$ cat config.mk
export PLATFORM = ihp-sg13g2
export DESIGN_NAME = dmem_responder
export DESIGN_NICKNAME = d
export VERILOG_FILES = /design/src/rtl/dmem_responder.sv
export SDC_FILE = /design/constraint.sdc
export NUM_CORES = 1
export LEC_CHECK = 0
export ABC_AREA = 1
export BUFFER_PORTS_ARGS = -buffer_cell sg13g2_buf_2
export CORE_ASPECT_RATIO = 1.25
export CORE_MARGIN = 24
export CORE_UTILIZATION = 40
export CTS_CLUSTER_DIAMETER = 40
export DETAILED_ROUTE_END_ITERATION = 10
export GPL_TIMING_DRIVEN = 0
export PLACE_DENSITY_LB_ADDON = 0.12
export REMOVE_ABC_BUFFERS = 1
export SYNTH_ARGS = -nofsm -noshare
export SYNTH_HDL_FRONTEND = slang
export SYNTH_SLANG_ARGS = --single-unit
$ cat constraint.sdc
create_clock -name clock -period 2.09 [get_ports clock]
set_input_delay 0.209 -clock clock [delete_from_list [all_inputs] [get_ports clock]]
set_output_delay 0.209 -clock clock [all_outputs]
set_load 0.01 [all_outputs]
$ cat src/rtl/dmem_responder.sv
// Word-addressed data memory for the MIPS core's load/store port. Accepts one
// request at a time over valid/ready and answers after LATENCY wait cycles with
// a single-cycle resp_valid pulse. Reset contents hold the two-word sort image.
module dmem_responder #(
    parameter int unsigned DEPTH   = 16,
    parameter int unsigned LATENCY = 2,
    parameter logic [31:0] INIT0   = 32'h5,
    parameter logic [31:0] INIT1   = 32'h7
) (
    input  logic        clock,
    input  logic        reset,
    input  logic        req_valid,
    output logic        req_ready,
    input  logic        req_we,
    input  logic [31:0] req_addr,
    input  logic [31:0] req_wdata,
    output logic        resp_valid,
    output logic [31:0] resp_rdata,
    output logic        resp_err
);

    localparam int unsigned IdxW = $clog2(DEPTH);
    localparam int unsigned CntW = (LATENCY > 1) ? $clog2(LATENCY) : 1;
    // Counter preload; unused when LATENCY is 0 because IDLE goes straight to RESP.
    localparam logic [CntW-1:0] CntLoad = (LATENCY > 0) ? CntW'(LATENCY - 1) : '0;

    typedef enum logic [1:0] {StIdle, StWait, StResp} state_e;

    state_e          state_q, state_d;
    logic [CntW-1:0] cnt_q;
    logic            we_q;
    logic [31:0]     addr_q;
    logic [31:0]     wdata_q;
    logic [31:0]     mem_q [DEPTH];
    logic [31:0]     rdata_q;
    logic            err_q;

    logic            accept;
    logic            enter_resp;
    logic            acc_we;
    logic [31:0]     acc_addr;
    logic [31:0]     acc_wdata;
    logic [IdxW-1:0] acc_idx;
    logic            acc_err;

    // State register; reset wins over any pending transition.
    always_ff @(posedge clock) begin
        if (reset) begin
            state_q <= StIdle;
        end else begin
            state_q <= state_d;
        end
    end

    // Next-state logic.
    always_comb begin
        state_d = state_q;
        unique case (state_q)
            StIdle: begin
                if (req_valid) begin
                    state_d = (LATENCY == 0) ? StResp : StWait;
                end
            end
            StWait: begin
                if (cnt_q == '0) begin
                    state_d = StResp;
                end
            end
            StResp:  state_d = StIdle;
            default: state_d = StIdle;
        endcase
    end

    // Handshake outputs and the request view used on the RESP-entry edge.
    always_comb begin
        req_ready  = (state_q == StIdle);
        resp_valid = (state_q == StResp);
        accept     = req_ready && req_valid;
        enter_resp = (state_d == StResp) && (state_q != StResp);
        // With zero latency the request enters RESP on its accept edge, before
        // the latches have it, so take it straight from the port.
        acc_we     = accept ? req_we    : we_q;
        acc_addr   = accept ? req_addr  : addr_q;
        acc_wdata  = accept ? req_wdata : wdata_q;
        acc_idx    = acc_addr[IdxW+1:2];
        acc_err    = (acc_addr[1:0] != 2'b00) || (acc_addr[31:IdxW+2] != '0);
    end

    // Request latches, wait counter, memory array and registered response.
    always_ff @(posedge clock) begin
        if (reset) begin
            we_q    <= 1'b0;
            addr_q  <= '0;
            wdata_q <= '0;
            cnt_q   <= '0;
            rdata_q <= '0;
            err_q   <= 1'b0;
            for (int unsigned i = 0; i < DEPTH; i++) begin
                mem_q[i] <= (i == 0) ? INIT0 : ((i == 1) ? INIT1 : '0);
            end
        end else begin
            if (accept) begin
                we_q    <= req_we;
                addr_q  <= req_addr;
                wdata_q <= req_wdata;
                cnt_q   <= CntLoad;
            end else if ((state_q == StWait) && (cnt_q != '0)) begin
                cnt_q <= cnt_q - CntW'(1);
            end

            if (enter_resp) begin
                if (acc_err) begin
                    rdata_q <= '0;
                    err_q   <= 1'b1;
                end else if (acc_we) begin
                    mem_q[acc_idx] <= acc_wdata;
                    rdata_q        <= '0;
                    err_q          <= 1'b0;
                end else begin
                    rdata_q <= mem_q[acc_idx];
                    err_q   <= 1'b0;
                end
            end
        end
    end

    assign resp_rdata = rdata_q;
    assign resp_err   = err_q;

endmodule
# --- Word-level counts from Yosys, hierarchy flattened ---
# Memories as Yosys holds them, arrays and structs flattened.
# Index checks and enable logic that the tools add are counted.
word_totals:
  reg_bits: 101
  latch_bits: 0
  ramBits: 512
  mem_bits_ro: 0
  in_bits: 68
  output_inout_bits: 35
  n_memories: 1
mem_list:
  columns: ["memory", "words", "word_bits", "rd", "rd_ports_with_merged_regs", "wr", "line_no", "source"]
  rows:
  - ["mem_q", 16, 32, 1, 0, 16, "34", "logic [31:0] mem_q [DEPTH];"]
op_classes:
  n_addsub: 1
  n_mul: 0
  div: 0
  magnitude_cmp: 0
  n_eq_ne: 4
  shifts: 0
  n_mux: 21
  bitwise: 0
  reduce_logical: 9
op_table:
  columns: ["cell", "n"]
  rows:
  - ["32-bit 2-to-1 mux", 5]
  - ["32-bit OR reduction", 1]
  - ["26-bit nonzero test", 1]
  - ["1-bit 2-to-1 mux", 12]
  - ["2-bit == test (second input constant)", 2]
  - ["2-bit 2-to-1 mux", 2]
  - ["4-bit 2-to-1 mux", 1]
  - ["2-bit case mux with 2 select lines", 1]
  - ["2-bit nonzero test", 2]
  - ["1-bit logical AND", 3]
  - ["2-bit by 1-bit == test with 1-bit output (second input constant)", 1]
  - ["2-bit logical NOT", 1]
  - ["2-bit != test (second input constant)", 1]
  - ["1-bit logical OR", 1]
  - ["1-bit subtractor (second input constant)", 1]

# --- Depth between registers and ports, before layout ---
# Gate-level depths: netlist of run 1.
logic_depth:
  ltp_word: 11
  mapped_depth: 20

# --- Worst setup path before layout of run 1 ---
# No wires, ideal clock.
synth_path:
  path_kind: "reg2reg"
  startpoint: "reg state_q[0]"
  endpoint: "mem mem_q[9][25]"
  setup_ps: 117
  t_arrival_ps: 1592
  required_ps: 1973
  setup_slack_ps: 381
  stages_incl_launch_ff: 18
  n_path_buf: 6
  cell_sequence: "dfrbpq_1 > buf_8 > nor2_2 > nand2_2 > buf_8 > buf_16 > o21ai_1 > nand2_2 > nor2_2 > nand3_1 > nor3_2 > buf_8 > nand3_1 > buf_4 > inv_8 > buf_16 > nand2_2 > nand2_1"
synth_lines:
  columns: ["element", "line_no", "source"]
  rows:
  - ["start: declaration", "29", "state_e state_q, state_d;"]
  - ["start signal: assignment", "49", "state_q <= StIdle;"]
  - ["start signal: assignment", "51", "state_q <= state_d;"]
  - ["end: declaration", "34", null]

==> results of run 1 <==
stage by stage:
stage / utilization, % / hold WS (ns) / instances / area, sq um
3_3_place_gp: 40.3 / 0.279 / 4447 / 61200
2_1_floorplan: - / 0.262 / 4345 / 60300
6_report: 60.4 / 0.0757 / 5536 / 91800
4_1_cts: 54.2 / 0.000418 / 5379 / 82500
3_5_place_dp: 42.6 / 0.283 / 4942 / 64800
5_1_grt: 60.4 / 0.0151 / 5536 / 91800
critical path, delay by kind of cell (launching register included):
| family | cells | cell delay (ns) |
|---|---|---|
| AO/OA/AOI/OAI | 1 | 0.14 |
| buffers and inverters | 11 | 1.10 |
| flip-flops | 1 | 0.18 |
| AND/OR/NAND/NOR | 9 | 0.88 |
kinds of logic (layout without fill, tap and decap cells):
family / after synthesis / in the layout / synth area share, %
buf+inv: 400 / 1260 / 9.70
simple gates: 2958 / 2958 / 39.9
other cells: 1 / 613 / 0.0119
compound gates: 92 / 92 / 1.36
flops: 613 / 613 / 49.0
repair_timing:
action,in CTS,in global routing
setup buffers,136,180
resized for setup,867,1102
endpoints found under the hold margin,44,0
hold buffers,44,0
pin swaps,144,478
endpoints found under the setup margin,551,544
state kept, by name, indices dropped and copies added (netlist names):
register / cells
resp_err: 1
resp_rdata: 32
state_q: 2
cnt_q: 1
addr_q: 32
we_q: 1
wdata_q: 32
mem_q: 512
worst min-delay path by stage:
| stage | to | cells after the start |
|---|---|---|
| 2_1_floorplan | addr_q[0] | 1 |
| 3_3_place_gp | mem_q[9][15] | 2 |
| 3_5_place_dp | mem_q[2][2] | 2 |
| 4_1_cts | wdata_q[7] | 3 |
| 5_1_grt | wdata_q[7] | 3 |
| 6_report | wdata_q[7] | 3 |
final cells by class:
cell class,instances,share of cell area [%]
sequential,613,32.7
multi-input combinational,3050,30.3
timing repair buffer,901,20.2
clock buffer,223,10.5
tie,613,4.84
inverter,69,0.956
clock inverter,67,0.498
power by group through the flow:
stage,Combinational [mW],Sequential [mW],Clock (mW)
after global routing,3.48,16.1,21.1
after floorplan,0.873,16.2,0
after global placement,1.58,16.2,0
final,3.29,16.1,20.5
after detailed placement,1.96,16.2,0
after CTS,2.45,16.1,20.4
cells in the mapped netlist:
cell type  count  area, sq um
a21oi_1       50          454
and2_1         1         9.07
buf_1        140         1020
buf_16        46         2090
buf_2         64          581
buf_4         27          392
buf_8         54         1270
dfrbpq_1     613        30000
inv_1         44          240
inv_2          9         65.3
inv_4          1         10.9
inv_8         15          272
nand2_1     1413        10300
nand2_2      453         4930
nand2b_1      50          454
nand3_1      634         5750
nand3b_1       2         25.4
nand4_1        5         54.4
nor2_1       393         2850
nor2_2         2         21.8
nor2b_1        1         9.07
nor3_1         1         9.07
nor3_2         2         32.7
nor4_1         1         10.9
o21ai_1       42          381
tiehi          1         7.26
metal layers:
metal / GRT usage [%] / up-vias / wire [um]
Metal5: 0.0997 / - / 950
Metal4: 0.643 / 45 / 13500
Metal3: 19.1 / 1409 / 81500
Metal2: 28.3 / 15000 / 97200
Metal1: - / 15600 / -
cells in the final DEF (no fill, tap or decap):
| cell type | netlist | layout |
|---|---|---|
| a21oi_1 | 50 | 28 |
| nor2_2 | 2 | 205 |
| buf_16 | 46 | 433 |
| dfrbpq_1 | 613 | 611 |
| inv_1 | 44 | 74 |
| buf_1 | 140 | 280 |
| nor4_2 | 0 | 1 |
| nand2_1 | 1413 | 935 |
| nand2_2 | 453 | 931 |
| a21oi_2 | 0 | 22 |
| dlygate4sd3_1 | 0 | 44 |
| nand2b_1 | 50 | 50 |
| inv_2 | 9 | 33 |
| nor3_2 | 2 | 3 |
| buf_2 | 64 | 165 |
| buf_8 | 54 | 148 |
| buf_4 | 27 | 54 |
| o21ai_1 | 42 | 42 |
| nand3_1 | 634 | 634 |
| dfrbpq_2 | 0 | 2 |
| nand3b_1 | 2 | 2 |
| inv_4 | 1 | 13 |
| inv_16 | 0 | 16 |
| tiehi | 1 | 613 |
| nand4_1 | 5 | 5 |
| nor2b_1 | 1 | 1 |
| nor2_1 | 393 | 190 |
| and2_1 | 1 | 1 |
==> metrics.cfg, run 1 <==
[floorplan]
rows = 115
ios = 103
initial_core_util_pct = 40.3
die_h_um = 485
die_area_sq_um = 193000
num_tap_cells = 0
die-width_um = 398
core-area_sq_um = 152000

[layout]
areaGrowthSynthToFinish_pct = 50.0
fill_cells = 7523
drive_above_1_share_pct = 36.6
antenna-diode-count = 0
multi_input_area_sq_um = 27900
layout.nets = 5504
seqCellArea_sq_um = 30000

[drt]
final_antenna_net_count = 0
viasPerCell = 5.79
drc = 0
post_drt_wl_per_cell_um = 34.9
drt-pass1-iter-count = 5
routed_wl_um = 193000
vias = 32000
drt_iter0_drc = 2261

[setup_path]
worstPathCellList = nor2_2 > buf_8 > nand2_2 > buf_8 > buf_16 > buf_16 > o21ai_1 > nand2_2 > nor2_2 > nand3_1 > nor3_2 > buf_8 > buf_16 > nand3_1 > buf_8 > buf_16 > inv_16 > buf_1 > buf_16 > nand2_2 > nand2_1
crit_end = mem_q[4][2]
reg2reg_setup_slack_ns = -0.34
arrival_ns = 2.72
crit_slowest_cell = dfrbpq_2
crit_start = state_q[0]
endpoint_kind = register
required_ns = 2.38
reg2regPathDepth = 21
path_class = register to register
crit_top_cell = buf_16
slowest_delay_ns = 0.18
r2r_start = state_q[0]
crit_path_start_kind = register
r2r-end = mem_q[4][2]
cp_max_fo = 8

[clock_tree]
clock-sinks = 613
htree_levels = 5
cts_buffers = 188
cts-root-buf = buf_16
path_clk_slew_ns = 0.02
cts_tree = built
insertion_delay_ns = 0.41
clock_path_buffers = 4

[placed_design]
io_buffers = 102
gp_congestion = 0.489
dpl.hpwl_um = 126000
place_ws_ns = -4.10

[grt]
grt_pass1_vias = 29400
grt_usage_pct = 11.8
grt_antenna_before_repair = 0
grt_max_degree = 17
grt_pass1_wl_um = 251000
grt_overflow = 0

[timing]
worst_slack_ns = -0.337
min_period_ns = 2.43
rsz0062_at_grt = yes
setup_violations = 544
drv_slew = 0
slew_headroom_pct = 79.9
drv_fanout = 1
hold_violations = 0
tightest_slew_ns = 0.505
max_freq_mhz = 412
finalCritPeriodShare_pct = 116
finClkSkew_ns = 0.0180
fin_setup_tns_ns = -104.30

[yosys]
synthCells = 4064
avgSynthCellArea_sq_um = 15.1
synth_seq_cells = 613
synth_cell_types = 26
ys_seq_area_share_pct = 49.0
yosys_warnings = 1
mappedNetlistArea_sq_um = 61200

[pwr]
switching_share_pct = 19.0
internal_power_mw = 32.2
p_leak_nw = 4750
combPwrFrac_pct = 8.3
total_power_mw = 39.8
pwr-share-clk_pct = 51.4
switchingPower_mw = 7.57
ir_drop_v = 0.0143
p_seq_share_pct = 40.3
power_density_nw_per_um2 = 434

[job]
cap_violations = 0

[run_status]
status = complete, but fails checks
violations = max-fanout violations, negative setup slack

[worst_hold_path]
hp-class = input port to register
min-delay-start = req_wdata[7]

Power figures use the tool's default switching activity.
==> run 2: changes to the inputs <==
--- a/config.mk
+++ b/config.mk
@@ -13,5 +13,4 @@
 export CTS_CLUSTER_DIAMETER = 40
 export DETAILED_ROUTE_END_ITERATION = 10
-export GPL_TIMING_DRIVEN = 0
 export PLACE_DENSITY_LB_ADDON = 0.12
 export REMOVE_ABC_BUFFERS = 1
==> constraint.sdc (replaced) <==
create_clock -name clock -period 2.09 [get_ports clock]
set_input_delay 0.209 -clock clock [delete_from_list [all_inputs] [get_ports clock]]
set_output_delay 0.209 -clock clock [all_outputs]
set_load 0.1 [all_outputs]
==> metrics.cfg, run 2 (synthesis gave the netlist of run 1 again) <==
[setup_path]
crit_top_cell = nand2_1
crit_path_start_kind = register
worstPathCellList = nor2_2 > nand2_2 > buf_8 > buf_1 > nand2_1 > nand2_1 > nor2_1 > nand2_1 > nor2_2 > nand2_2 > nor3_2 > buf_8 > buf_2 > nand3_1 > buf_8 > buf_2 > buf_1 > nand3_1 > nand2_1
cp_top_family = simple AND/OR/NAND/NOR gates
required_ns = 2.38
path_buf_inv = 7
endpoint_kind = register
cp_max_fo = 8
path_class = register to register
arrival_ns = 2.24
crit_slowest_cell = dfrbpq_2
slowest_delay_ns = 0.19

[pwr]
switchingPower_mw = 6.84
p_seq_share_pct = 42.8
combPwrFrac_pct = 6.5
ir_drop_v = 0.0531
power_density_nw_per_um2 = 461
internal_power_mw = 30.6
pwr-share-clk_pct = 50.7
switching_share_pct = 18.3
p_leak_nw = 5020

[placed_design]
place_ws_ns = -0.171
place_area_sq_um = 70100
io_buffers = 102
gp_congestion = 0.492
dpl.hpwl_um = 116000
dp_cells = 5079

[floorplan]
num_tap_cells = 0
die_area_sq_um = 193000
die_h_um = 485
initial_core_util_pct = 40.3
die-width_um = 398
core-area_sq_um = 152000
ios = 103
rows = 115

[timing]
max_freq_mhz = 510
finClkSkew_ns = 0.0137
hold_violations = 0
drv_slew = 0
rsz0062_at_grt = yes
min_period_ns = 1.96
slew_headroom_pct = 87.3
drv_fanout = 1
tightest_slew_ns = 0.319
setup_violations = 0
finalCritPeriodShare_pct = 93.7
worst_slack_ns = 0.131

[grt]
grt_antenna_before_repair = 0
grt_pass1_wl_um = 226000
grt_pass1_vias = 29200
grt_max_degree = 17
grt_usage_pct = 10.3
grt_overflow = 0

[drt]
dr_wl_metal3_um = 67400
drt_iter0_drc = 1232
wl_metal4_um = 3310
final_antenna_net_count = 0
vias = 28600
routedLengthmetal2_um = 82000
drc = 0
routed_wl_um = 153000
post_drt_wl_per_cell_um = 28.2
drt-pass1-iter-count = 5
viasPerCell = 5.28

[layout]
multi_input_area_sq_um = 25300
drive_above_1_share_pct = 22.6
fill_cells = 8669
layoutNonFillerInstCount = 5418
top_register = mem_q
final_cell_area_sq_um = 81300
seqCellArea_sq_um = 30000
largest_reg_flops = 512
areaGrowthSynthToFinish_pct = 32.8
layout_commonest_cell = nand2_1
layout.nets = 5400
mostFrequentLayoutCells = 1401 x nand2_1, 634 x nand3_1, 613 x tiehi, 612 x dfrbpq_1, 465 x nand2_2
antenna-diode-count = 0

[clock_tree]
cts-root-buf = buf_16
insertion_delay_ns = 0.41
htree_levels = 5
path_clk_slew_ns = 0.02
cts_tree = built
clock_path_buffers = 4
cts_buffers = 181
clock-sinks = 613

[run_status]
violations = max-fanout violations
status = complete, but fails checks

[worst_hold_path]
hp-class = input port to register

[job]
cap_violations = 0

run 2: changes by cell type in the layout (fill, tap and decap cells not counted), moves of 45 or more:
cell / change
buf_2: +45
nand2_2: -466
nor2_1: +192
nand2_1: +466
buf_16: -192
nor2_2: -192
run 2: path summary, 6_finish.rpt:
check | startpoint | end | slack, ns | depth (start not counted)
setup reg to reg | state_q[1] | mem_q[10][10] | 0.13 | 19
hold / removal | req_wdata[11] | wdata_q[11] | 0.07 | 3
setup / recovery | state_q[1] | mem_q[10][10] | 0.13 | 19
hold reg to reg | mem_q[11][17] | mem_q[11][17] | 0.29 | 2
run 2: cell type report:
| type | instances | share of cell area [%] |
|---|---|---|
| Clock inverter | 66 | 0.549 |
| Timing Repair Buffer | 804 | 14.0 |
| Multi-Input combinational cell | 3050 | 31.2 |
| Clock buffer | 203 | 11.0 |
| Tie cell | 613 | 5.47 |
| Inverter | 69 | 0.853 |
| Sequential cell | 613 | 36.9 |
run 2: repair_timing:
item                                    4_1_cts  5_1_grt
pin swaps                                     2       17
endpoints found under the hold margin        44        0
setup buffers                                 4       23
resized for setup                             6      109
hold buffers                                 44        0
endpoints found under the setup margin      167      498
run 2: per-stage QoR:
step / setup TNS (ns) / util [%] / power [mW] / hold slack, ns
2_1_floorplan: -2855.44 / - / 17.1 / 0.262
3_3_place_gp: -4.17 / 46.1 / 18.5 / 0.279
3_5_place_dp: -13.82 / 46.1 / 18.5 / 0.282
4_1_cts: 0 / 52.8 / 37.5 / 0.000605
5_1_grt: -0.939 / 53.4 / 38.4 / 0.0177
6_report: 0 / 53.4 / 37.5 / 0.0710
run 2: worst register-to-register path: stages, from the launching register on:
cell and delay (ns):
dfrbpq_2 0.19, nor2_2 0.07, nand2_2 0.11, buf_8 0.11
buf_1 0.07, nand2_1 0.05, nand2_1 0.06, nor2_1 0.07
nand2_1 0.07, nor2_2 0.08, nand2_2 0.09, nor3_2 0.13
buf_8 0.12, buf_2 0.08, nand3_1 0.13, buf_8 0.15
buf_2 0.09, buf_1 0.08, nand3_1 0.04, nand2_1 0.05
run 2: metal layers:
layer | up-vias | share of wire, % | track usage (%)
Metal1 | 15300 | - | -
Metal2 | 12800 | 54 | 25.1
Metal3 | 422 | 44 | 16.6
Metal4 | 4 | 2.2 | 0.0712
Metal5 | - | 0.0098 | 0
run 2: power by group through the flow:
stage,clock network [mW],registers [mW],logic [mW]
final,19.0,16.1,2.44
after global routing,19.6,16.1,2.67
after CTS,19.1,16.1,2.39
after detailed placement,0,16.2,2.33
after global placement,0,16.2,2.33
after floorplan,0,16.2,0.883
==> run 3: changes to the inputs <==
- BUFFER_PORTS_ARGS: -buffer_cell sg13g2_buf_2 -> unset
- CELL_PAD_IN_SITES_DETAIL_PLACEMENT: unset -> 0
- CELL_PAD_IN_SITES_GLOBAL_PLACEMENT: unset -> 2
- DONT_BUFFER_PORTS: unset -> 1
==> metrics.cfg, run 3 (synthesis gave the netlist of run 1 again) <==
[timing]
hold_ws_ns = -0.0725
drv_fanout = 3
finClkSkew_ns = 0.0137
slew_headroom_pct = 66.8
fin_setup_tns_ns = 0
hold_violations = 54
max_freq_mhz = 497
worst_slack_ns = 0.0765
tightest_slew_ns = 0.833
setup_violations = 0
drv_slew = 0
finalCritPeriodShare_pct = 96.3
rsz0062_at_grt = yes
min_period_ns = 2.01

[clock_tree]
htree_levels = 5
cts_tree = built
clock-sinks = 613
cts_buffers = 190
clock_path_buffers = 4
cts-root-buf = buf_16
insertion_delay_ns = 0.42
path_clk_slew_ns = 0.02

[drt]
vias = 28500
routed_wl_um = 162000
drc = 0
final_antenna_net_count = 0
post_drt_wl_per_cell_um = 30.2
drt_iter0_drc = 1206
viasPerCell = 5.31
drt-pass1-iter-count = 5

[layout]
largest_reg_flops = 512
antenna-diode-count = 0
areaGrowthSynthToFinish_pct = 32.4
drive_above_1_share_pct = 21.6
layout_commonest_cell = nand2_1
mostFrequentLayoutCells = 1403 x nand2_1, 634 x nand3_1, 613 x dfrbpq_1, 613 x tiehi, 463 x nand2_2
layout.nets = 5320
top_register = mem_q
layoutNonFillerInstCount = 5360
final_util_pct = 53.3
final_cell_area_sq_um = 81100

[run_status]
status = complete, but fails checks
violations = negative hold slack, max-fanout violations

[setup_path]
reg2reg_setup_slack_ns = 0.08
cp_max_fo = 8
slowest_delay_ns = 0.18
r2r-end = mem_q[11][10]
worstPathCellList = nor2_2 > nand2_2 > buf_2 > buf_2 > buf_8 > nand2b_1 > o21ai_1 > inv_1 > nand2_1 > nor3_2 > buf_8 > buf_2 > nand3_1 > buf_4 > buf_4 > inv_8 > buf_16 > buf_8 > nand2_2 > nand2_1
path_class = register to register
path_buf_inv = 11
arrival_ns = 2.30
cp_top_family = buffers and inverters
r2r_start = state_q[0]
reg2regPathDepth = 20
crit_path_start_kind = register
required_ns = 2.38
crit_slowest_cell = dfrbpq_1
endpoint_kind = register

[floorplan]
die_area_sq_um = 193000
core-area_sq_um = 152000
ios = 103
num_tap_cells = 0
die_h_um = 485
die-width_um = 398
rows = 115
initial_core_util_pct = 40.3

[placed_design]
dpl.hpwl_um = 119000
io_buffers = 0
place_ws_ns = -0.170
dp_cells = 4962
gp_congestion = 0.490
place_area_sq_um = 68600

[pwr]
p_leak_nw = 5030
ir_drop_v = 0.0157
total_power_mw = 39.2
power_density_nw_per_um2 = 484

[grt]
grt_usage_pct = 10.7
grt_antenna_before_repair = 0
grt_max_degree = 101
grt_pass1_vias = 29200
grt_overflow = 0
grt_pass1_wl_um = 233000

[worst_hold_path]
hold_depth = 1
whs_endpoint = wdata_q[31]
hp-class = input port to register
min-delay-start = reset

[job]
cap_violations = 0

run 3: worst max-delay path by stage:
stage | depth (start not counted) | from | to | slack, ns
final | 20 | state_q[0] | mem_q[11][10] | 0.08
after global placement | 17 | state_q[1] | resp_rdata[10] | -0.07
after floorplan | 9 | state_q[1] | mem_q[10][31] | -6.31
after detailed placement | 17 | state_q[0] | resp_rdata[1] | -0.17
after CTS | 16 | state_q[0] | resp_rdata[25] | 0.00002
after global routing | 19 | state_q[0] | mem_q[10][16] | -0.10
run 3: cell type report:
cell class	instances	area, sq um
fillers	8666	71000
clock buffers	228	9880
inverters	69	621
tie cells	613	4450
clock inverters	72	483
multi-input cells	3050	25400
flip-flops and latches	613	30000
repair buffers	715	10200
run 3: worst register-to-register path, stage delays in order, from the launching register on:
cell and delay, ns:
dfrbpq_1 0.18, nor2_2 0.07, nand2_2 0.13, buf_2 0.13
buf_2 0.11, buf_8 0.09, nand2b_1 0.04, o21ai_1 0.09
inv_1 0.08, nand2_1 0.07, nor3_2 0.13, buf_8 0.12
buf_2 0.09, nand3_1 0.07, buf_4 0.10, buf_4 0.09
inv_8 0.05, buf_16 0.09, buf_8 0.09, nand2_2 0.04
nand2_1 0.04
run 3: what timing repair did:
| action | CTS | global route |
|---|---|---|
| setup endpoints to repair | 149 | 533 |
| pin swaps | 5 | 10 |
| endpoints found under the hold margin | 73 | 17 |
| hold buffers | 70 | 5 |
| setup buffers | 5 | 18 |
| resized for setup | 25 | 112 |
run 3: where the power goes:
group | switching (mW) | internal (mW) | total, mW
Combinational | 1.61 | 0.765 | 2.38
Sequential | 0.0234 | 16.0 | 16.1
Clock | 5.55 | 15.2 | 20.8
run 3: metal layers:
| layer | track usage (%) | routed length [um] | vias up |
|---|---|---|---|
| Metal5 | 0 | 0 | - |
| Metal1 | - | - | 15200 |
| Metal4 | 0.185 | 3220 | 0 |
| Metal3 | 17.5 | 72500 | 351 |
| Metal2 | 25.9 | 86200 | 12900 |
